This run uses the ASAP7 PDK with modified .lib files. The gates' delay, capacitance and power values were changed, so the results differ from those of the original ASAP7. The other PDK files (.lef, .gds, wire RC) are unchanged.

--- src/rtl/ce_seq_pkg.sv ---
// Shared types and constants for the pilot-aided channel-estimation sequencer.
// Holds the sequencer state encoding, datapath word widths and the Q2.32 unity weight.
package ce_seq_pkg;

  typedef enum logic [2:0] {
    ST_IDLE  = 3'd0,
    ST_INIT  = 3'd1,
    ST_TRAIN = 3'd2,
    ST_TRACK = 3'd3,
    ST_DRAIN = 3'd4
  } ce_seq_state_t;

  // Datapath word formats: sample width, weight width, weight fraction bits.
  localparam int W_SIG = 40;
  localparam int W_WGT = 34;
  localparam int FRAC  = 32;

  // Weight value the datapath loads into every bank on ce_weight_init.
  localparam logic [W_WGT-1:0] ONE_Q32 = 34'h1_0000_0000;

  // Bank index width; never narrower than one bit.
  function automatic int BANK_W(input int num_banks);
    if (num_banks <= 2) begin
      return 1;
    end else begin
      return $clog2(num_banks);
    end
  endfunction

endpackage

--- src/rtl/ce_seq_pipe_tracker.sv ---
// Valid/last shadow of the fixed-latency CE datapath.
// Each stage advances only when the datapath advances, so the tags stay
// aligned with the samples travelling through the datapath registers.
module ce_seq_pipe_tracker #(
  parameter int PIPE_LAT = 2
) (
  input  logic clk,
  input  logic reset,
  input  logic adv,
  input  logic in_valid,
  input  logic in_last,
  output logic m_valid,
  output logic m_last,
  output logic empty
);

  logic [PIPE_LAT-1:0] valid_r;
  logic [PIPE_LAT-1:0] last_r;

  // Shift the valid/last tags one stage on every datapath advance.
  always_ff @(posedge clk) begin
    if (reset) begin
      valid_r <= {PIPE_LAT{1'b0}};
      last_r  <= {PIPE_LAT{1'b0}};
    end else if (adv) begin
      valid_r[0] <= in_valid;
      last_r[0]  <= in_valid & in_last;
      for (int i = 1; i < PIPE_LAT; i++) begin
        valid_r[i] <= valid_r[i-1];
        last_r[i]  <= last_r[i-1];
      end
    end else begin
      valid_r <= valid_r;
      last_r  <= last_r;
    end
  end

  assign m_valid = valid_r[PIPE_LAT-1];
  assign m_last  = valid_r[PIPE_LAT-1] & last_r[PIPE_LAT-1];
  assign empty   = ~(|valid_r);

endmodule

--- src/rtl/ce_pilot_sequencer.sv ---
// Per-frame sequencer for the pilot-aided channel-estimation datapath.
// Marks each accepted sample as pilot or data, picks its weight bank, pulses
// the weight re-initialisation at frame start and runs the handshake around
// the fixed-latency datapath until the frame has drained.
// Optional build macro CE_SEQ_STATS_EN adds per-frame pilot/stall counters.
module ce_pilot_sequencer
  import ce_seq_pkg::*;
#(
  parameter int NUM_BANKS = 2,
  parameter int CNT_W     = 16,
  parameter int PIPE_LAT  = 2
) (
  input  logic                        clk,
  input  logic                        reset,
  input  logic                        start,
  input  logic [CNT_W-1:0]            cfg_frame_len,
  input  logic [CNT_W-1:0]            cfg_train_len,
  input  logic [CNT_W-1:0]            cfg_pilot_period,
  input  logic                        s_valid,
  output logic                        s_ready,
  output logic                        m_valid,
  input  logic                        m_ready,
  output logic                        m_last,
  output logic                        ce_en,
  output logic                        ce_pilot,
  output logic [BANK_W(NUM_BANKS)-1:0] ce_bank,
  output logic                        ce_weight_init,
  output logic                        busy,
  output logic                        frame_done,
  output logic                        cfg_err
`ifdef CE_SEQ_STATS_EN
  ,
  output logic [CNT_W-1:0]            stat_pilots,
  output logic [CNT_W-1:0]            stat_stalls
`endif
);

  localparam int BW = BANK_W(NUM_BANKS);
  localparam logic [CNT_W-1:0] CNT_ZERO = {CNT_W{1'b0}};
  localparam logic [CNT_W-1:0] CNT_ONE  = {{(CNT_W-1){1'b0}}, 1'b1};
  localparam logic [BW-1:0]    BANK_ONE = {{(BW-1){1'b0}}, 1'b1};

  ce_seq_state_t    state_r;
  ce_seq_state_t    state_nx_s;
  logic [CNT_W-1:0] frame_len_r;
  logic [CNT_W-1:0] train_len_r;
  logic [CNT_W-1:0] period_r;
  logic [CNT_W-1:0] k_r;
  logic [CNT_W-1:0] phase_r;
  logic [BW-1:0]    bank_r;
  logic             cfg_err_r;

  logic in_frame_s;
  logic adv_s;
  logic accept_s;
  logic phase_hit_s;
  logic pilot_s;
  logic is_last_s;
  logic pipe_empty_s;

  assign in_frame_s = (state_r == ST_TRAIN) || (state_r == ST_TRACK);
  assign adv_s      = m_ready | ~m_valid;
  assign s_ready    = in_frame_s & adv_s;
  assign accept_s   = s_valid & s_ready;
  assign is_last_s  = (k_r == (frame_len_r - CNT_ONE));

  // A period of 0 or 1 makes every tracking sample a pilot.
  assign phase_hit_s = (period_r <= CNT_ONE) || (phase_r == (period_r - CNT_ONE));
  assign pilot_s     = (state_r == ST_TRAIN) || ((state_r == ST_TRACK) && phase_hit_s);

  // Pilot flag and bank are presented alongside the sample being offered.
  assign ce_pilot = s_valid & in_frame_s & pilot_s;
  assign ce_bank  = (s_valid && in_frame_s) ? bank_r : {BW{1'b0}};
  assign cfg_err  = cfg_err_r;

  ce_seq_pipe_tracker #(
    .PIPE_LAT (PIPE_LAT)
  ) u_pipe (
    .clk      (clk),
    .reset    (reset),
    .adv      (adv_s),
    .in_valid (accept_s),
    .in_last  (is_last_s),
    .m_valid  (m_valid),
    .m_last   (m_last),
    .empty    (pipe_empty_s)
  );

  // State register.
  always_ff @(posedge clk) begin
    if (reset) begin
      state_r <= ST_IDLE;
    end else begin
      state_r <= state_nx_s;
    end
  end

  // Next-state decode and control outputs; ce_en stays low in IDLE where the pipe is empty.
  always_comb begin
    state_nx_s     = state_r;
    ce_en          = 1'b0;
    ce_weight_init = 1'b0;
    busy           = 1'b0;
    frame_done     = 1'b0;
    case (state_r)
      ST_IDLE: begin
        if (start && (cfg_frame_len != CNT_ZERO)) begin
          state_nx_s = ST_INIT;
        end else begin
          state_nx_s = ST_IDLE;
        end
      end
      ST_INIT: begin
        busy           = 1'b1;
        ce_en          = adv_s;
        ce_weight_init = 1'b1;
        if (train_len_r != CNT_ZERO) begin
          state_nx_s = ST_TRAIN;
        end else begin
          state_nx_s = ST_TRACK;
        end
      end
      ST_TRAIN: begin
        busy  = 1'b1;
        ce_en = adv_s;
        if (accept_s && is_last_s) begin
          state_nx_s = ST_DRAIN;
        end else if (accept_s && (k_r == (train_len_r - CNT_ONE))) begin
          state_nx_s = ST_TRACK;
        end else begin
          state_nx_s = ST_TRAIN;
        end
      end
      ST_TRACK: begin
        busy  = 1'b1;
        ce_en = adv_s;
        if (accept_s && is_last_s) begin
          state_nx_s = ST_DRAIN;
        end else begin
          state_nx_s = ST_TRACK;
        end
      end
      ST_DRAIN: begin
        busy  = 1'b1;
        ce_en = adv_s;
        if (pipe_empty_s) begin
          frame_done = 1'b1;
          state_nx_s = ST_IDLE;
        end else begin
          state_nx_s = ST_DRAIN;
        end
      end
      default: begin
        state_nx_s = ST_IDLE;
      end
    endcase
  end

  // Frame configuration latch plus sample, phase and bank counters.
  always_ff @(posedge clk) begin
    if (reset) begin
      frame_len_r <= CNT_ZERO;
      train_len_r <= CNT_ZERO;
      period_r    <= CNT_ZERO;
      k_r         <= CNT_ZERO;
      phase_r     <= CNT_ZERO;
      bank_r      <= {BW{1'b0}};
    end else begin
      case (state_r)
        ST_IDLE: begin
          if (start && (cfg_frame_len != CNT_ZERO)) begin
            frame_len_r <= cfg_frame_len;
            train_len_r <= cfg_train_len;
            period_r    <= cfg_pilot_period;
          end
        end
        ST_INIT: begin
          k_r     <= CNT_ZERO;
          phase_r <= CNT_ZERO;
          bank_r  <= {BW{1'b0}};
        end
        ST_TRAIN, ST_TRACK: begin
          if (accept_s) begin
            k_r <= k_r + CNT_ONE;
            if (pilot_s) begin
              bank_r <= bank_r + BANK_ONE;
            end
            if (state_r == ST_TRACK) begin
              phase_r <= phase_hit_s ? CNT_ZERO : (phase_r + CNT_ONE);
            end
          end
        end
        default: begin
          k_r <= k_r;
        end
      endcase
    end
  end

  // Rejected start (zero-length frame while idle) gives a one-cycle error pulse.
  always_ff @(posedge clk) begin
    if (reset) begin
      cfg_err_r <= 1'b0;
    end else begin
      cfg_err_r <= (state_r == ST_IDLE) && start && (cfg_frame_len == CNT_ZERO);
    end
  end

`ifdef CE_SEQ_STATS_EN
  logic [CNT_W-1:0] stat_pilots_r;
  logic [CNT_W-1:0] stat_stalls_r;

  // Saturating per-frame counts of accepted pilots and upstream stall cycles.
  always_ff @(posedge clk) begin
    if (reset) begin
      stat_pilots_r <= CNT_ZERO;
      stat_stalls_r <= CNT_ZERO;
    end else if (state_r == ST_INIT) begin
      stat_pilots_r <= CNT_ZERO;
      stat_stalls_r <= CNT_ZERO;
    end else begin
      if (accept_s && pilot_s && (stat_pilots_r != {CNT_W{1'b1}})) begin
        stat_pilots_r <= stat_pilots_r + CNT_ONE;
      end
      if (in_frame_s && s_valid && !s_ready && (stat_stalls_r != {CNT_W{1'b1}})) begin
        stat_stalls_r <= stat_stalls_r + CNT_ONE;
      end
    end
  end

  assign stat_pilots = stat_pilots_r;
  assign stat_stalls = stat_stalls_r;
`else
  // Statistics counters are not built in this configuration.
`endif

endmodule

--- config.mk ---
export PLATFORM = asap7
export DESIGN_NAME = ce_pilot_sequencer
export DESIGN_NICKNAME = d
export VERILOG_FILES = /design/src/rtl/ce_seq_pkg.sv /design/src/rtl/ce_seq_pipe_tracker.sv /design/src/rtl/ce_pilot_sequencer.sv
export SDC_FILE = /design/constraint.sdc
export NUM_CORES = 1
export LEC_CHECK = 0
export BUFFER_PORTS_ARGS = -buffer_cell BUFx2_ASAP7_75t_R
export CORE_UTILIZATION = 35
export CORNER = TC
export DETAILED_ROUTE_END_ITERATION = 8
export HOLD_SLACK_MARGIN = 15.0
export PLACE_DENSITY = 0.59
export SLEW_MARGIN = 20
export SYNTH_ARGS = -nofsm -noshare
export SYNTH_HDL_FRONTEND = slang
export SYNTH_HIERARCHICAL = 1
export SYNTH_MINIMUM_KEEP_SIZE = 0
export SYNTH_SLANG_ARGS = --single-unit
export TC_NLDM_LIB_FILES = /design/modified/asap7sc7p5t_AO_RVT_TT_nldm_211120.lib /design/modified/asap7sc7p5t_INVBUF_RVT_TT_nldm_220122.lib /design/modified/asap7sc7p5t_OA_RVT_TT_nldm_211120.lib /design/modified/asap7sc7p5t_SIMPLE_RVT_TT_nldm_211120.lib /design/modified/asap7sc7p5t_SEQ_RVT_TT_nldm_220123.lib
--- constraint.sdc ---
# times in ps, capacitances in fF
create_clock -name clk -period 1020 [get_ports clk]
set_input_delay 153 -clock clk [delete_from_list [all_inputs] [get_ports clk]]
set_output_delay 153 -clock clk [all_outputs]
set_load 5 [all_outputs]
--- asap7_excerpts/config.mk ---
# From asap7/config.mk (excerpt)
# The design's config.mk overrides what is set with ?=.
export DONT_USE_CELLS          = *x1p*_ASAP7* *xp*_ASAP7*
export DONT_USE_CELLS          += SDF* ICG*
export PLACE_DENSITY ?= 0.60
export MIN_ROUTING_LAYER       ?= M2
export MIN_CLK_ROUTING_LAYER   ?= M4
export MAX_ROUTING_LAYER       ?= M7
--- asap7_excerpts/tech.lef ---
# From asap7/lef/asap7_tech_1x_201209.lef (excerpt)
LAYER M2
  TYPE ROUTING ;
  DIRECTION HORIZONTAL ;
  WIDTH 0.018 ;
  PITCH 0.045 0.036 ;
END M2
LAYER M3
  TYPE ROUTING ;
  DIRECTION VERTICAL ;
  PITCH 0.036 ;
  WIDTH 0.018 ;
END M3
LAYER M4
  TYPE ROUTING ;
  DIRECTION HORIZONTAL ;
  PITCH 0.048 ;
  WIDTH 0.024 ;
END M4
LAYER M5
  TYPE ROUTING ;
  DIRECTION VERTICAL ;
  PITCH 0.048 ;
  WIDTH 0.024 ;
END M5
LAYER M6
  TYPE ROUTING ;
  DIRECTION HORIZONTAL ;
  PITCH 0.064 ;
  WIDTH 0.032 ;
END M6
LAYER M7
  TYPE ROUTING ;
  DIRECTION VERTICAL ;
  PITCH 0.064 ;
  WIDTH 0.032 ;
  TYPE ROUTING ;
  DIRECTION VERTICAL ;
END M7
# From asap7/lef/asap7sc7p5t_28_R_1x_220121a.lef (excerpt)
SITE asap7sc7p5t
  CLASS CORE ;
  SIZE 0.054 BY 0.270 ;
END asap7sc7p5t
--- asap7_excerpts/setRC.tcl ---
# From asap7/setRC.tcl (excerpt)
# Resistance in kohm and capacitance in fF, per um of wire. Final timing uses extracted values instead.
set_layer_rc -layer M2 -resistance 4.62311E-02 -capacitance 1.84542E-01
set_layer_rc -layer M3 -resistance 3.63251E-02 -capacitance 1.53955E-01
set_layer_rc -layer M4 -resistance 2.03083E-02 -capacitance 1.89434E-01
set_layer_rc -layer M5 -resistance 1.93005E-02 -capacitance 1.71593E-01
set_layer_rc -layer M6 -resistance 1.18619E-02 -capacitance 1.76146E-01
set_layer_rc -layer M7 -resistance 1.25311E-02 -capacitance 1.47030E-01
set_wire_rc -signal -resistance 3.23151E-02 -capacitance 1.73323E-01
set_wire_rc -clock -resistance 5.13971E-02 -capacitance 1.44549E-01
--- asap7_excerpts/modified/cells.lib ---
/* modified .lib: these are not the original PDK's values */
/* Excerpt of the modified library that the flow read. It holds, for a selection of cell families,
   the type with the most instances after synthesis (run 1). It also covers part of the worst setup
   path after layout (run 1). Some of that path's arcs have their delay table, with only the index
   points near the path's slews and loads. Of an arc's conditions, only those that set its delay on
   the path are kept. The other tables are samples, cut to their first index points. Units and
   nominal conditions, the same in each file, are given once. Other cells, attributes and tables are
   omitted. */
/* /design/modified/asap7sc7p5t_AO_RVT_TT_nldm_211120.lib (modified) */
library (asap7sc7p5t_AO_RVT_TT_nldm_211120) {
  delay_model : table_lookup;
  capacitive_load_unit (1,ff);
  leakage_power_unit : "1pW";
  time_unit : "1ps";
  voltage_unit : "1V";
  nom_voltage : 0.7;
  lu_table_template (delay_template_7x7_x1) {
    variable_1 : input_net_transition;
    variable_2 : total_output_net_capacitance;
  }
  cell (AO21x1_ASAP7_75t_R) {
    area : 0.08748;
    leakage_power () {
      value : 72.7998;
    }
    pin (Y) {
      direction : output;
      function : "(A1 * A2) + (B)";
      max_capacitance : 46.08;
      timing () {
        related_pin : "A1";
        timing_sense : positive_unate;
        timing_type : combinational;
        cell_rise (delay_template_7x7_x1) {
          index_1 ("5, 10");
          index_2 ("0.72, 1.44");
          values ( \
            "18.0065, 21.5407", \
            "19.203, 22.7355" \
          );
        }
      }
    }
    pin (A1) {
      direction : input;
      capacitance : 0.528224;
    }
    pin (A2) {
      direction : input;
      capacitance : 0.541519;
    }
    pin (B) {
      direction : input;
      capacitance : 0.5422;
    }
  }
}
/* /design/modified/asap7sc7p5t_INVBUF_RVT_TT_nldm_220122.lib (modified) */
library (asap7sc7p5t_INVBUF_RVT_TT_nldm_211120) {
  lu_table_template (delay_template_7x7_x1) {
    variable_1 : input_net_transition;
    variable_2 : total_output_net_capacitance;
  }
  cell (BUFx2_ASAP7_75t_R) {
    area : 0.0729;
    leakage_power () {
      value : 99.591;
    }
    pin (Y) {
      direction : output;
      function : "A";
      max_capacitance : 92.16;
      timing () {
        related_pin : "A";
        timing_sense : positive_unate;
        timing_type : combinational;
        cell_rise (delay_template_7x7_x1) {
          index_1 ("10, 20");
          index_2 ("1.44, 2.88, 5.76, 11.52");
          values ( \
            "13.4461, 15.7785, 20.1504, 28.3208", \
            "15.7675, 18.1156, 22.3899, 30.5583" \
          );
        }
      }
    }
    pin (A) {
      direction : input;
      capacitance : 0.512908;
    }
  }
  cell (INVx1_ASAP7_75t_R) {
    area : 0.04374;
    leakage_power () {
      value : 20.9751;
    }
    pin (Y) {
      direction : output;
      function : "!A";
      max_capacitance : 46.08;
      timing () {
        related_pin : "A";
        timing_sense : negative_unate;
        timing_type : combinational;
        cell_rise (delay_template_7x7_x1) {
          index_1 ("5, 10, 20");
          index_2 ("0.72, 1.44, 2.88");
          values ( \
            "5.38758, 7.67618, 12.1489", \
            "6.7855, 9.0604, 13.5041", \
            "9.0427, 11.9095, 16.5084" \
          );
        }
      }
    }
    pin (A) {
      direction : input;
      capacitance : 0.51454;
    }
  }
}
/* /design/modified/asap7sc7p5t_OA_RVT_TT_nldm_211120.lib (modified) */
library (asap7sc7p5t_OA_RVT_TT_nldm_211120) {
  lu_table_template (delay_template_7x7_x1) {
    variable_1 : input_net_transition;
    variable_2 : total_output_net_capacitance;
  }
  power_lut_template (power_template_7x7_x1) {
    variable_1 : input_transition_time;
    variable_2 : total_output_net_capacitance;
  }
  cell (OA211x2_ASAP7_75t_R) {
    area : 0.11664;
    leakage_power () {
      value : 68.1318;
    }
    pin (Y) {
      direction : output;
      function : "(A1 * B * C) + (A2 * B * C)";
      max_capacitance : 92.16;
      timing () {
        related_pin : "A1";
        timing_sense : positive_unate;
        timing_type : combinational;
        cell_rise (delay_template_7x7_x1) {
          index_1 ("5, 10, 20");
          index_2 ("1.44, 2.88, 5.76");
          values ( \
            "22.9233, 26.5714, 32.6623", \
            "24.1511, 27.8038, 33.8875", \
            "26.848, 30.4875, 36.5533" \
          );
        }
      }
      internal_power () {
        related_pin : "C";
        when : "(!A1 * A2 * B)";
        rise_power (power_template_7x7_x1) {
          index_1 ("5, 10");
          index_2 ("1.44, 2.88, 5.76");
          values ( \
            "0.169679, 0.175253, 0.182374", \
            "0.167902, 0.173601, 0.181211" \
          );
        }
      }
    }
    pin (A1) {
      direction : input;
      capacitance : 0.429521;
    }
    pin (A2) {
      direction : input;
      capacitance : 0.454879;
    }
    pin (B) {
      direction : input;
      capacitance : 0.346555;
    }
    pin (C) {
      direction : input;
      capacitance : 0.35592;
    }
  }
}
/* /design/modified/asap7sc7p5t_SIMPLE_RVT_TT_nldm_211120.lib (modified) */
library (asap7sc7p5t_SIMPLE_RVT_TT_nldm_211120) {
  lu_table_template (delay_template_7x7_x1) {
    variable_1 : input_net_transition;
    variable_2 : total_output_net_capacitance;
  }
  power_lut_template (power_template_7x7_x1) {
    variable_1 : input_transition_time;
    variable_2 : total_output_net_capacitance;
  }
  cell (AND3x1_ASAP7_75t_R) {
    area : 0.08748;
    leakage_power () {
      value : 51.3876;
    }
    pin (Y) {
      direction : output;
      function : "(A * B * C)";
      max_capacitance : 46.08;
    }
    pin (A) {
      direction : input;
      capacitance : 0.560267;
    }
    pin (B) {
      direction : input;
      capacitance : 0.525364;
    }
    pin (C) {
      direction : input;
      capacitance : 0.524675;
    }
  }
  cell (AND4x1_ASAP7_75t_R) {
    area : 0.10206;
    pin (Y) {
      direction : output;
      function : "(A * B * C * D)";
      max_capacitance : 46.08;
      timing () {
        related_pin : "B";
        timing_sense : positive_unate;
        timing_type : combinational;
        cell_rise (delay_template_7x7_x1) {
          index_1 ("40, 80");
          index_2 ("5.76, 11.52");
          values ( \
            "61.4121, 85.5036", \
            "68.7676, 93.1008" \
          );
        }
      }
    }
    pin (A) {
      direction : input;
      capacitance : 0.564889;
    }
    pin (B) {
      direction : input;
      capacitance : 0.524895;
    }
    pin (C) {
      direction : input;
      capacitance : 0.521839;
    }
    pin (D) {
      direction : input;
      capacitance : 0.53939;
    }
  }
  cell (MAJx2_ASAP7_75t_R) {
    area : 0.13122;
    leakage_power () {
      value : 117.985;
    }
    pin (Y) {
      direction : output;
      function : "(A * B) + (A * C) + (B * C)";
      max_capacitance : 92.16;
      timing () {
        related_pin : "A";
        timing_sense : positive_unate;
        timing_type : combinational;
        cell_rise (delay_template_7x7_x1) {
          index_1 ("5, 10");
          index_2 ("1.44, 2.88, 5.76");
          values ( \
            "12.8658, 15.1488, 19.0252", \
            "13.7416, 16.0201, 19.8963" \
          );
        }
      }
    }
    pin (A) {
      direction : input;
      capacitance : 0.496023;
    }
    pin (B) {
      direction : input;
      capacitance : 0.935999;
    }
    pin (C) {
      direction : input;
      capacitance : 0.795978;
    }
  }
  cell (NAND2x1_ASAP7_75t_R) {
    area : 0.08748;
    leakage_power () {
      value : 42.8807;
    }
    pin (Y) {
      direction : output;
      function : "(!A) + (!B)";
      max_capacitance : 46.08;
      timing () {
        related_pin : "B";
        timing_sense : negative_unate;
        timing_type : combinational;
        cell_rise (delay_template_7x7_x1) {
          index_1 ("40, 80, 160");
          index_2 ("0.72, 1.44");
          values ( \
            "14.5762, 18.4601", \
            "19.8052, 25.1711", \
            "27.4669, 34.6789" \
          );
        }
      }
    }
    pin (A) {
      direction : input;
      capacitance : 0.940674;
    }
    pin (B) {
      direction : input;
      capacitance : 0.940814;
    }
  }
  cell (NOR2x1_ASAP7_75t_R) {
    area : 0.08748;
    leakage_power () {
      value : 59.9058;
    }
    pin (Y) {
      direction : output;
      function : "(!A * !B)";
      max_capacitance : 46.08;
      timing () {
        related_pin : "A";
        timing_sense : negative_unate;
        timing_type : combinational;
        cell_rise (delay_template_7x7_x1) {
          index_1 ("5, 10, 20");
          index_2 ("0.72, 1.44");
          values ( \
            "6.2674, 8.16202", \
            "7.28277, 9.19235", \
            "8.89489, 11.0198" \
          );
        }
      }
    }
    pin (A) {
      direction : input;
      capacitance : 0.901224;
    }
    pin (B) {
      direction : input;
      capacitance : 0.915462;
    }
  }
  cell (OR3x1_ASAP7_75t_R) {
    area : 0.08748;
    leakage_power () {
      value : 43.4661;
    }
    pin (Y) {
      direction : output;
      function : "(A) + (B) + (C)";
      max_capacitance : 46.08;
      timing () {
        related_pin : "C";
        timing_sense : positive_unate;
        timing_type : combinational;
        cell_fall (delay_template_7x7_x1) {
          index_1 ("5, 10, 20");
          index_2 ("5.76, 11.52, 23.04");
          values ( \
            "30.5728, 42.8057, 66.7744", \
            "31.2854, 43.532, 67.5053", \
            "32.6246, 44.871, 68.8384" \
          );
        }
      }
    }
    pin (A) {
      direction : input;
      capacitance : 0.414056;
    }
    pin (B) {
      direction : input;
      capacitance : 0.387143;
    }
    pin (C) {
      direction : input;
      capacitance : 0.387344;
    }
  }
  cell (XNOR2x2_ASAP7_75t_R) {
    area : 0.16038;
    leakage_power () {
      value : 167.941;
    }
    pin (Y) {
      direction : output;
      function : "(A * B) + (!A * !B)";
      max_capacitance : 92.16;
      timing () {
        related_pin : "B";
        timing_sense : negative_unate;
        timing_type : combinational;
        when : "!A";
        cell_fall (delay_template_7x7_x1) {
          index_1 ("5, 10, 20");
          index_2 ("1.44, 2.88");
          values ( \
            "27.3036, 30.227", \
            "28.4905, 31.3869", \
            "30.5906, 33.5064" \
          );
        }
      }
      internal_power () {
        related_pin : "B";
        when : "!A";
        rise_power (power_template_7x7_x1) {
          index_1 ("5, 10, 20");
          index_2 ("1.44, 2.88");
          values ( \
            "0.499485, 0.50748", \
            "0.495447, 0.50311", \
            "0.4895, 0.497163" \
          );
        }
      }
    }
    pin (A) {
      direction : input;
      capacitance : 0.87539;
    }
    pin (B) {
      direction : input;
      capacitance : 0.846313;
    }
  }
}
/* /design/modified/asap7sc7p5t_SEQ_RVT_TT_nldm_220123.lib (modified) */
library (asap7sc7p5t_SEQ_RVT_TT_nldm_220123) {
  lu_table_template (delay_template_7x7) {
    variable_1 : input_net_transition;
    variable_2 : total_output_net_capacitance;
  }
  power_lut_template (passive_power_template_7x1) {
    variable_1 : input_transition_time;
  }
  cell (DFFHQNx1_ASAP7_75t_R) {
    area : 0.2916;
    leakage_power () {
      value : 96.4895;
    }
    pin (QN) {
      direction : output;
      function : "IQN";
      max_capacitance : 46.08;
      timing () {
        related_pin : "CLK";
        timing_sense : non_unate;
        timing_type : rising_edge;
        cell_rise (delay_template_7x7) {
          index_1 ("5, 10, 20");
          index_2 ("2.88, 5.76, 11.52");
          values ( \
            "52.5315, 64.2422, 85.0407", \
            "54.0565, 65.7656, 86.5642", \
            "56.9242, 68.6343, 89.4326" \
          );
        }
      }
    }
    pin (CLK) {
      direction : input;
      capacitance : 0.43201;
      internal_power () {
        when : "(!D * !QN)";
        fall_power (passive_power_template_7x1) {
          index_1 ("5, 10");
          values ( \
            "0.780418, 0.775751" \
          );
        }
      }
    }
    pin (D) {
      direction : input;
      capacitance : 0.508528;
    }
    ff (IQN,IQNN) {
      clocked_on : "CLK";
      next_state : "!D";
    }
  }
}
Results with the modified .lib:
* Use of the excerpt's cells after synthesis (run 1) *
cells by type
  cell type         number  total area (sq um)
  BUFx2             97      7.071
  DFFHQNx1          89      25.952
  NAND2x1           62      5.424
  OA211x2           61      7.115
  XNOR2x2           55      8.821
  AND3x1            51      4.461
  INVx1             48      2.100
  NOR2x1            39      3.412
  OR3x1             33      2.887
  AO21x1            26      2.274
  AND4x1            24      2.449
  MAJx2             1       0.131
  other types (19)  174     19.843
  total             760     91.941

* Worst setup path after layout (run 1), arc by arc *
With extracted wires. A load is pins plus wire; the timer also models wire resistance, so a delay can differ from the table's value at that load.

launch
  kind = reg2out
  launch clock arrival = 45.6 ps

arcs
  cell type  pins     transitions  wire delay to the input (ps)  input transition (ps)  load capacitance (fF)  cell delay (ps)
  DFFHQNx1   CLK->QN  rise->rise   0.0                           18.7                   4.88                   64.4
  AND4x1     B->Y     rise->rise   0.5                           49.1                   7.03                   67.8
  AND5x1     E->Y     rise->rise   1.1                           73.9                   0.92                   51.3
  XNOR2x2    B->Y     rise->fall   0.1                           19.4                   0.51                   28.6
  OR3x1      C->Y     fall->fall   0.0                           7.0                    10.72                  40.3
  OR4x1      B->Y     fall->fall   1.9                           53.8                   10.47                  51.8
  NAND2x1    B->Y     fall->rise   2.2                           54.8                   1.23                   19.7
  AND3x1     C->Y     rise->rise   0.1                           29.6                   0.57                   27.7
  BUFx2      A->Y     rise->rise   0.0                           12.0                   5.28                   19.6

end of the path
  arrival = 423.3 ps
  required time = 867.0 ps
  setup slack = 443.7 ps

Results with the modified .lib:
==> results of run 1 <==
worst max-delay path: cells and delay by family (launching register included):
family / cells / cell delay (ps)
xor gates and xnor gates: 1 / 29
buffers and inverters: 1 / 20
DFF: 1 / 64
and+or+nand+nor: 6 / 259
cell type report:
class / instances / share of cell area (%)
timing repair buffer: 64 / 4.955
clock buffer: 12 / 1.862
tap: 118 / 3.631
inverter: 48 / 2.216
multi-input combinational: 519 / 59.26
sequential: 89 / 27.39
clock inverter: 4 / 0.6924
registers in the layout (all words and copies together) (netlist names):
| name | flops |
|---|---|
| train_len_r | 16 |
| u_pipe/last_r | 2 |
| k_r | 16 |
| phase_r | 16 |
| cfg_err | 1 |
| u_pipe/valid_r | 2 |
| state_r | 3 |
| frame_len_r | 16 |
| bank_r | 1 |
| period_r | 16 |
stage by stage:
step | total power [W] | cells | util [%]
after floorplan | 0.0002516 | 760 | -
after global placement | 0.0002503 | 838 | 35.90
after detailed placement | 0.0002503 | 838 | 35.90
after CTS | 0.0003434 | 854 | 36.84
after global routing | 0.0003509 | 854 | 36.84
final | 0.0003418 | 854 | 36.84
worst min path at each step:
stage                       end  slack, ps  cells after the start
2_1_floorplan  u_pipe/last_r[0]         59                      2
3_3_place_gp   u_pipe/last_r[0]         60                      2
3_5_place_dp   u_pipe/last_r[0]         61                      2
4_1_cts        u_pipe/last_r[0]         61                      2
5_1_grt        u_pipe/last_r[0]         64                      2
6_report       u_pipe/last_r[0]         60                      2
synth_stat cells, types with 2 or more instances:
cell      count  area [sq um]
BUFx2        97         7.071
AND5x1       24         2.799
AND3x1       51         4.461
NAND3x1       2        0.3208
OR2x2        12         1.050
NOR3x1        6        0.9623
BUFx3         6        0.5249
OR3x1        33         2.887
OA211x2      61         7.115
AOI211x1      2        0.3499
OA21x2       42         4.287
OAI21x1       4        0.4666
AOI21x1       5        0.5832
AND4x1       24         2.449
XOR2x2       15         2.406
NOR2x1       39         3.412
NAND2x1      62         5.424
AO32x1        7        0.8165
AO33x2        2        0.2916
OR5x1         7        0.8165
OR4x1        16         1.633
DFFHQNx1     89         25.95
INVx1        48         2.100
AND2x2       20         1.750
AO21x1       26         2.274
XNOR2x2      55         8.821
layer usage:
metal	routed length, um	GRT usage (%)	share of wire (%)	vias to the layer above
M2	850	17.35	45	3576
M1	-	-	-	2578
M3	858	12.52	46	242
M6	0	0	0	0
M7	0	0	0	-
M5	51	1.904	2.7	0
M4	119	1.650	6.3	47
cell families (layout without fill, tap and decap cells):
family,after synthesis,in the layout
adders and majority gates,1,1
DFF,89,89
and+or+nand+nor,298,298
AOI/OAI and AO/OA,150,150
buffers and inverters,152,128
xor gates and xnor gates,70,70
where the power goes:
| group | switching (W) | total (W) | internal (W) |
|---|---|---|---|
| clock | 0.0000383 | 0.0000966 | 0.0000583 |
| combinational | 0.0000372 | 0.0000840 | 0.0000468 |
| sequential | 0.00000930 | 0.000161 | 0.000152 |
==> flow_metrics.tcl, run 1 <==
set metrics [dict create \
    status "finished clean" \
    seq_area_sq_um 25.95 \
    mostFrequentLayoutCells "DFFHQNx1 (89), NAND2x1 (62), BUFx2 (62)" \
    vias 6443 \
    worstReg2RegStart "state_r[0]" \
    antenna_cells 0 \
    timing.final.ws_setup_ps 443.7 \
    crit_path_start "period_r[1]" \
    tightest_slew_ps 201.6 \
    cts_htree_levels 3 \
    rsz0062_at_grt "no" \
    die_h_um 18.21 \
    dp_hpwl_um 1341 \
    cp.required_ps 867 \
    min-delay-start "u_pipe/last_r[0]" \
    worst_clock_skew_ps 4.498 \
    cts.repair.resized 0 \
    via_per_inst 7.544 \
    crit_chain "AND4x1, AND5x1, XNOR2x2, OR3x1, OR4x1, NAND2x1, AND3x1, BUFx2" \
    crit_path_end_kind "primary output" \
    grt_first_pass_wirelength_um 2889 \
    grt_pass1_vias 5744 \
    top_level_ports 63 \
    finalCritPeriodShare_pct 56.50 \
    cts_tree "built" \
    cts_hold_buffers 0 \
    place_congestion 0.5450 \
    drv_slew 0 \
    fin_crit_ps 576.3 \
    synthFlopType "DFFHQNx1" \
    synth_fp_nets 813 \
    rrSetupSlack_ps 625 \
    first_pass_iters 4 \
    drtIter0Drc 154 \
    drtAntennaViolNets 0 \
    dp_slack_ps 499.4 \
    hold_class "flip-flop to flip-flop" \
    yosysSeqAreaShare_pct 28.23 \
    multi_input_area_sq_um 56.15 \
    synth_fa_ha_area_share_pct 0.1427 \
    grt_usage_pct 6.826 \
    postCtsSetupRepairBufs 0 \
    grt_max_degree 72 \
    die_width_um 18.21 \
    drv_cap 0 \
    finalHoldViolations 0 \
    async_reset_ff_share_pct 0 \
    synth_comb_area_leader "simple AND/OR/NAND/NOR gates" \
    drc 0 \
    yosys_warnings 33 \
    synth_compound_area_share_pct 17.86 \
    clk_latency_ps 47 \
    clock_tree.root_cell "BUFx4" \
    synth_area_per_cell_sq_um 0.1210 \
    slew_headroom_pct 37.01 \
    reg2regPathDepth 5 \
    syn-cell-area_sq_um 91.94 \
    place_area_sq_um 92.34 \
    numCtsBuffers 9 \
    synth.distinct_cells 31 \
    nets 784 \
    core-area_sq_um 257.2 \
    crit_slowest_cell "AND4x1" \
    power.leakage_nw 42.46 \
    ir_drop_mv 1.137 \
    wire_per_inst_um 2.201 \
    clk_path_buf_depth 2 \
    drive_gt1_share_pct 39.54 \
    rows 59 \
    path_clk_slew_ps 19 \
    start_kind "flip-flop" \
    wl_um 1880 \
    die_area_sq_um 331.5 \
    start_util_pct 35.75 \
    fill_cells 1272 \
    ys_ff_latch 89 \
    critical_path_class "flip-flop to primary output" \
    final_area_sq_um 94.76 \
    setup_tns_ps 0 \
    crit_fanout 16 \
    r2r-end "period_r[5]" \
    endpoint "ce_pilot" \
    synthXorXnorAreaFrac_pct 12.21 \
    yosys.area_share.simple_pct 30.86 \
    power_density_mw_per_mm2 3608 \
    clock-sinks 89 \
    critPathMaxStageDelay_ps 68 \
    fmax_ghz 1.735 \
    layout_commonest_cell "DFFHQNx1" \
    syn_to_final_growth_pct 3.061 \
    crit_arrival_ps 423 \
    setup_viol 0 \
    io_buffers 62 \
    synth_cells 760 \
    timing.hold.ws_ps 60.23 \
    grt-ovfl-total 0 \
]
(Power assumes the default switching activity.)
==> run 2: changes to the inputs <==
PLACE_DENSITY = 0.6   (was 0.59)
clock period = 480 ps   (was 1020 ps; I/O delays follow)
Results with the modified .lib:
==> run 2 against run 1 <==
Via count is 0.81% higher. Highest routed layer unchanged. Critical path type unchanged. Cell area is 0.80% higher. Largest power group unchanged. Register-to-register slack worse by 510 ps. Sequential power is 110% higher. Global-route usage is 0.12 points higher. Cell count is 0.59% higher. Non-clock buffer count is 6 higher.
==> flow_metrics.tcl, run 2 (synthesis gave the netlist of run 1 again) <==
set metrics [dict create \
    place_area_sq_um 92.86 \
    start_kind "flip-flop" \
    status "finished clean" \
    die_width_um 18.21 \
    nets 790 \
    drc 0 \
    drtIter0Drc 128 \
    syn_to_final_growth_pct 3.886 \
    grt_max_degree 57 \
    cp.required_ps 408 \
    critical_path_class "flip-flop to primary output" \
    io_buffers 62 \
    wl_um 1888 \
    layout_commonest_cell "DFFHQNx1" \
    numCtsBuffers 9 \
    ir_drop_mv 3.014 \
    grt_first_pass_wirelength_um 2955 \
    fill_cells 1273 \
    dp_hpwl_um 1374 \
    drtAntennaViolNets 0 \
    rsz0062_at_grt "no" \
    crit_arrival_ps 381 \
    power.leakage_nw 43.18 \
    first_pass_iters 4 \
    crit_fanout 15 \
    grt_use_m4_pct 1.937 \
    grt_busiest_layer "M2" \
    cts_htree_levels 3 \
    cts.repair.resized 0 \
    final_area_sq_um 95.51 \
    grt.m3_usage_pct 13.64 \
    grt_usage_pct 6.946 \
    power_density_mw_per_mm2 7750 \
    die_area_sq_um 331.5 \
    finalCritPeriodShare_pct 94.45 \
    drv_cap 0 \
    drive_gt1_share_pct 40.08 \
    cts_tree "built" \
    timing.final.ws_setup_ps 26.62 \
    hold_class "input port to flip-flop" \
    finalHoldViolations 0 \
    clk_path_buf_depth 2 \
    clock_tree.root_cell "BUFx4" \
    top_level_ports 63 \
    dp_slack_ps 67.25 \
    mostFrequentLayoutCells "DFFHQNx1 (89), NAND2x1 (62), BUFx2 (62)" \
    postCtsSetupRepairBufs 0 \
    clk_latency_ps 46 \
    setup_viol 0 \
    place_congestion 0.5496 \
    fin_crit_ps 453.4 \
    tightest_slew_ps 172.3 \
    clock-sinks 89 \
    cts_hold_buffers 0 \
    via_per_inst 7.561 \
    wire_per_inst_um 2.198 \
    die_h_um 18.21 \
    vias 6495 \
    start_util_pct 35.75 \
    path_clk_slew_ps 21 \
    worst_clock_skew_ps 4.011 \
    drv_slew 0 \
    setup_tns_ps 0 \
    crit_path_end_kind "primary output" \
    rows 59 \
    grt-ovfl-total 0 \
    grt_pass1_vias 5937 \
    core-area_sq_um 257.2 \
    antenna_cells 0 \
    use_m2_pct 16.66 \
    slew_headroom_pct 46.17 \
    fmax_ghz 2.206 \
]
-- run 2: final timing paths --
path                                        from  cells after the start               end  slack (ps)
worst max-delay path                 period_r[1]                      8          ce_pilot          27
worst max register to register    frame_len_r[2]                      8  u_pipe/last_r[0]         119
worst min register to register  u_pipe/last_r[0]                      2  u_pipe/last_r[0]          60
worst min-delay path            cfg_train_len[5]                      2    train_len_r[5]          49
-- run 2: layer usage --
| layer | part of all wire, % | wire [um] |
|---|---|---|
| M4 | 6.9 | 130 |
| M3 | 48 | 904 |
| M5 | 2.5 | 47 |
| M7 | 0 | 0 |
| M2 | 43 | 805 |
| M6 | 0 | 0 |
-- run 2: per-stage QoR --
stage / power (W) / hold WS (ps) / utilization (%) / std cells
after detailed placement: 0.0005374 / 59.72 / 36.10 / 844
after floorplan: 0.0005345 / 58.53 / - / 760
after global routing: 0.0007587 / 44.66 / 37.14 / 859
after CTS: 0.0007435 / 47.08 / 37.13 / 859
after global placement: 0.0005375 / 60.23 / 36.10 / 844
final: 0.0007402 / 48.70 / 37.14 / 859
-- run 2: area by class of cell --
cell class,count,area [sq um],area share (%)
clock inverters,2,0.6707,0.7022
repair buffers,70,5.220,5.465
inverters,48,2.100,2.198
flip-flops and latches,89,25.95,27.17
well taps,118,3.441,3.603
clock buffers,13,1.968,2.061
multi-input cells,519,56.16,58.80
-- run 2: critical path, cell delays in order (launching register included) --
cell and delay (ps):
DFFHQNx1 64, AND4x2 62, AND5x1 49, XNOR2x2 29, OR3x1 19, OR4x1 45, NAND2x1 19, AND3x1 26
BUFx2 19
-- run 2: power breakdown --
group          internal, W  switching, W  total, W
logic             0.000104     0.0000797  0.000184
clock network     0.000136     0.0000778  0.000214
registers         0.000323     0.0000195  0.000342
==> run 3: changes to the inputs <==
ABC_AREA = 1   (was default)
Results with the modified .lib:
==> run 3 against run 2 <==
Setup slack gained 32 ps. Power is 1.2% higher. Cell area is 12% higher. Routed wire length is 4.6% lower. Clock power is 9% lower. Clock-buffer cell count decreased by 1. Global-route usage fell by 0.71 points. Maximum frequency is 7.5% higher. Sequential share of layout area fell by 2.9 points. Sequential power shrank 2%. Cell count grew 16%.
==> flow_metrics.tcl, run 3 <==
set metrics [dict create \
    status "finished clean" \
    postCtsSetupRepairBufs 0 \
    dp_hpwl_um 1420 \
    finalCritPeriodShare_pct 87.87 \
    synth_cells 837 \
    clk_path_buf_depth 2 \
    rsz0062_at_grt "no" \
    hold_class "input port to flip-flop" \
    grt_first_pass_wirelength_um 2891 \
    fmax_ghz 2.371 \
    clk_latency_ps 47 \
    power.leakage_nw 47.05 \
    crit_fanout 17 \
    die_h_um 18.86 \
    drc 0 \
    cts_htree_levels 3 \
    cts_hold_buffers 0 \
    p_total_w 0.0007490 \
    place_inst 983 \
    fin_cells 999 \
    clock_tree.root_cell "BUFx4" \
    grt-ovfl-total 0 \
    synthTopCellsByCount "NOR2x1 (208), INVx1 (101), DFFHQNx1 (89)" \
    vias 6369 \
    drive_gt1_share_pct 29.37 \
    path_clk_slew_ps 21 \
    cp.required_ps 408 \
    power_density_mw_per_mm2 7014 \
    ir_drop_mv 1.841 \
    grt_pass1_vias 5986 \
    wl_um 1802 \
    first_pass_iters 3 \
    finalHoldViolations 0 \
    start_kind "flip-flop" \
    drtIter0Drc 97 \
    drtAntennaViolNets 0 \
    critical_path_class "flip-flop to primary output" \
    io_buffers 62 \
    async_reset_ff_share_pct 0 \
    yosysMostFrequentCell "NOR2x1" \
    layout_commonest_cell "NOR2x1" \
    start_util_pct 35.37 \
    drv_slew 0 \
    yosysTopAreaCell "DFFHQNx1" \
    die_area_sq_um 355.5 \
    via_per_inst 6.375 \
    synth_top_cell_area_share_pct 26.10 \
    core-area_sq_um 281.1 \
    crit_arrival_ps 350 \
    top_level_ports 63 \
    wire_per_inst_um 1.804 \
    synthTopCellsByArea "DFFHQNx1 (26%), NOR2x1 (18%), NOR3x1 (9.8%), XOR2x2 (7.3%), OA21x2 (7.0%)" \
    nets 923 \
    die_width_um 18.86 \
    setup_tns_ps 0 \
    numCtsBuffers 9 \
    cts_tree "built" \
    synthFlopType "DFFHQNx1" \
    synth_area_per_cell_sq_um 0.1188 \
    slew_headroom_pct 57.31 \
    rows 62 \
    setup_viol 0 \
    tightest_slew_ps 136.6 \
    synth_fp_nets 890 \
    syn_to_final_growth_pct 7.375 \
    place_congestion 0.5545 \
    ys_ff_latch 89 \
    antenna_cells 0 \
    crit_path_end_kind "primary output" \
    fin_crit_ps 421.8 \
    syn-cell-area_sq_um 99.45 \
    grt_usage_pct 6.231 \
    worst_clock_skew_ps 3.796 \
    grt_max_degree 66 \
    synth.distinct_cells 34 \
    clock-sinks 89 \
    yosys_warnings 33 \
    yosysSeqAreaShare_pct 26.10 \
    drv_cap 0 \
    mostFrequentLayoutCells "NOR2x1 (208), INVx1 (101), DFFHQNx1 (89)" \
    cts.repair.resized 0 \
]
run 3: cell families after synthesis:
family	count (synthesis)	share of synthesized area, %
compound gates	134	14.66
buf+inv	151	8.576
flops	89	26.10
xor+xnor	54	8.708
simple gates	409	41.96
run 3: metal layers:
metal / vias to the layer above / wire length [um] / track usage [%]
M7: - / 0 / 0
M6: 0 / 0 / 0
M5: 0 / 44 / 1.653
M4: 38 / 105 / 1.526
M3: 202 / 801 / 11.60
M2: 3415 / 851 / 15.65
M1: 2714 / - / -
run 3: power by group:
part / total, W / internal, W / switching (W)
combinational: 0.000218 / 0.000102 / 0.000116
clock: 0.000195 / 0.000114 / 0.0000818
sequential: 0.000335 / 0.000322 / 0.0000133
total: 0.000749 / 0.000538 / 0.000211
run 3: final cells by class:
type | count | area (sq um)
clock buffer | 12 | 1.633
clock inverter | 4 | 0.9040
fill | 1477 | 174.3
inverter | 108 | 4.870
multi-input combinational | 597 | 64.97
sequential | 89 | 25.95
tap | 124 | 3.616
timing repair buffer | 65 | 4.841
run 3: worst max-delay path, cell delays in order, from the launching register on:
cell and delay [ps]:
DFFHQNx1 66, NAND2x2 22, NOR2x2 15, NAND2x2 23, NOR2x1 18, NOR2x1 13
NOR2x1 8, NOR2x1 7, NOR2x1 7, NOR2x1 7, NAND2x1 8, NOR3x1 10
OR2x2 38, OA21x2 31, BUFx2 19
run 3: worst paths after layout:
check,slack (ps),cells past startpoint,endpoint,from
min,41,2,train_len_r[0],cfg_train_len[0]
max,58,14,ce_pilot,period_r[1]
min reg2reg,53,3,u_pipe/valid_r[1],u_pipe/valid_r[0]
max reg2reg,169,10,period_r[15],state_r[0]
run 3: per-stage QoR:
step | cell area, sq um | hold slack, ps | setup WS [ps] | utilization [%]
floorplan | 99.45 | 50.93 | 148.0 | -
global placement | 104.2 | 52.81 | 115.3 | 37.08
detailed placement | 104.2 | 53.32 | 111.8 | 37.08
CTS | 106.8 | 38.91 | 57.84 | 37.98
global route | 106.8 | 36.54 | 43.41 | 37.98
finish | 106.8 | 40.94 | 58.21 | 37.98
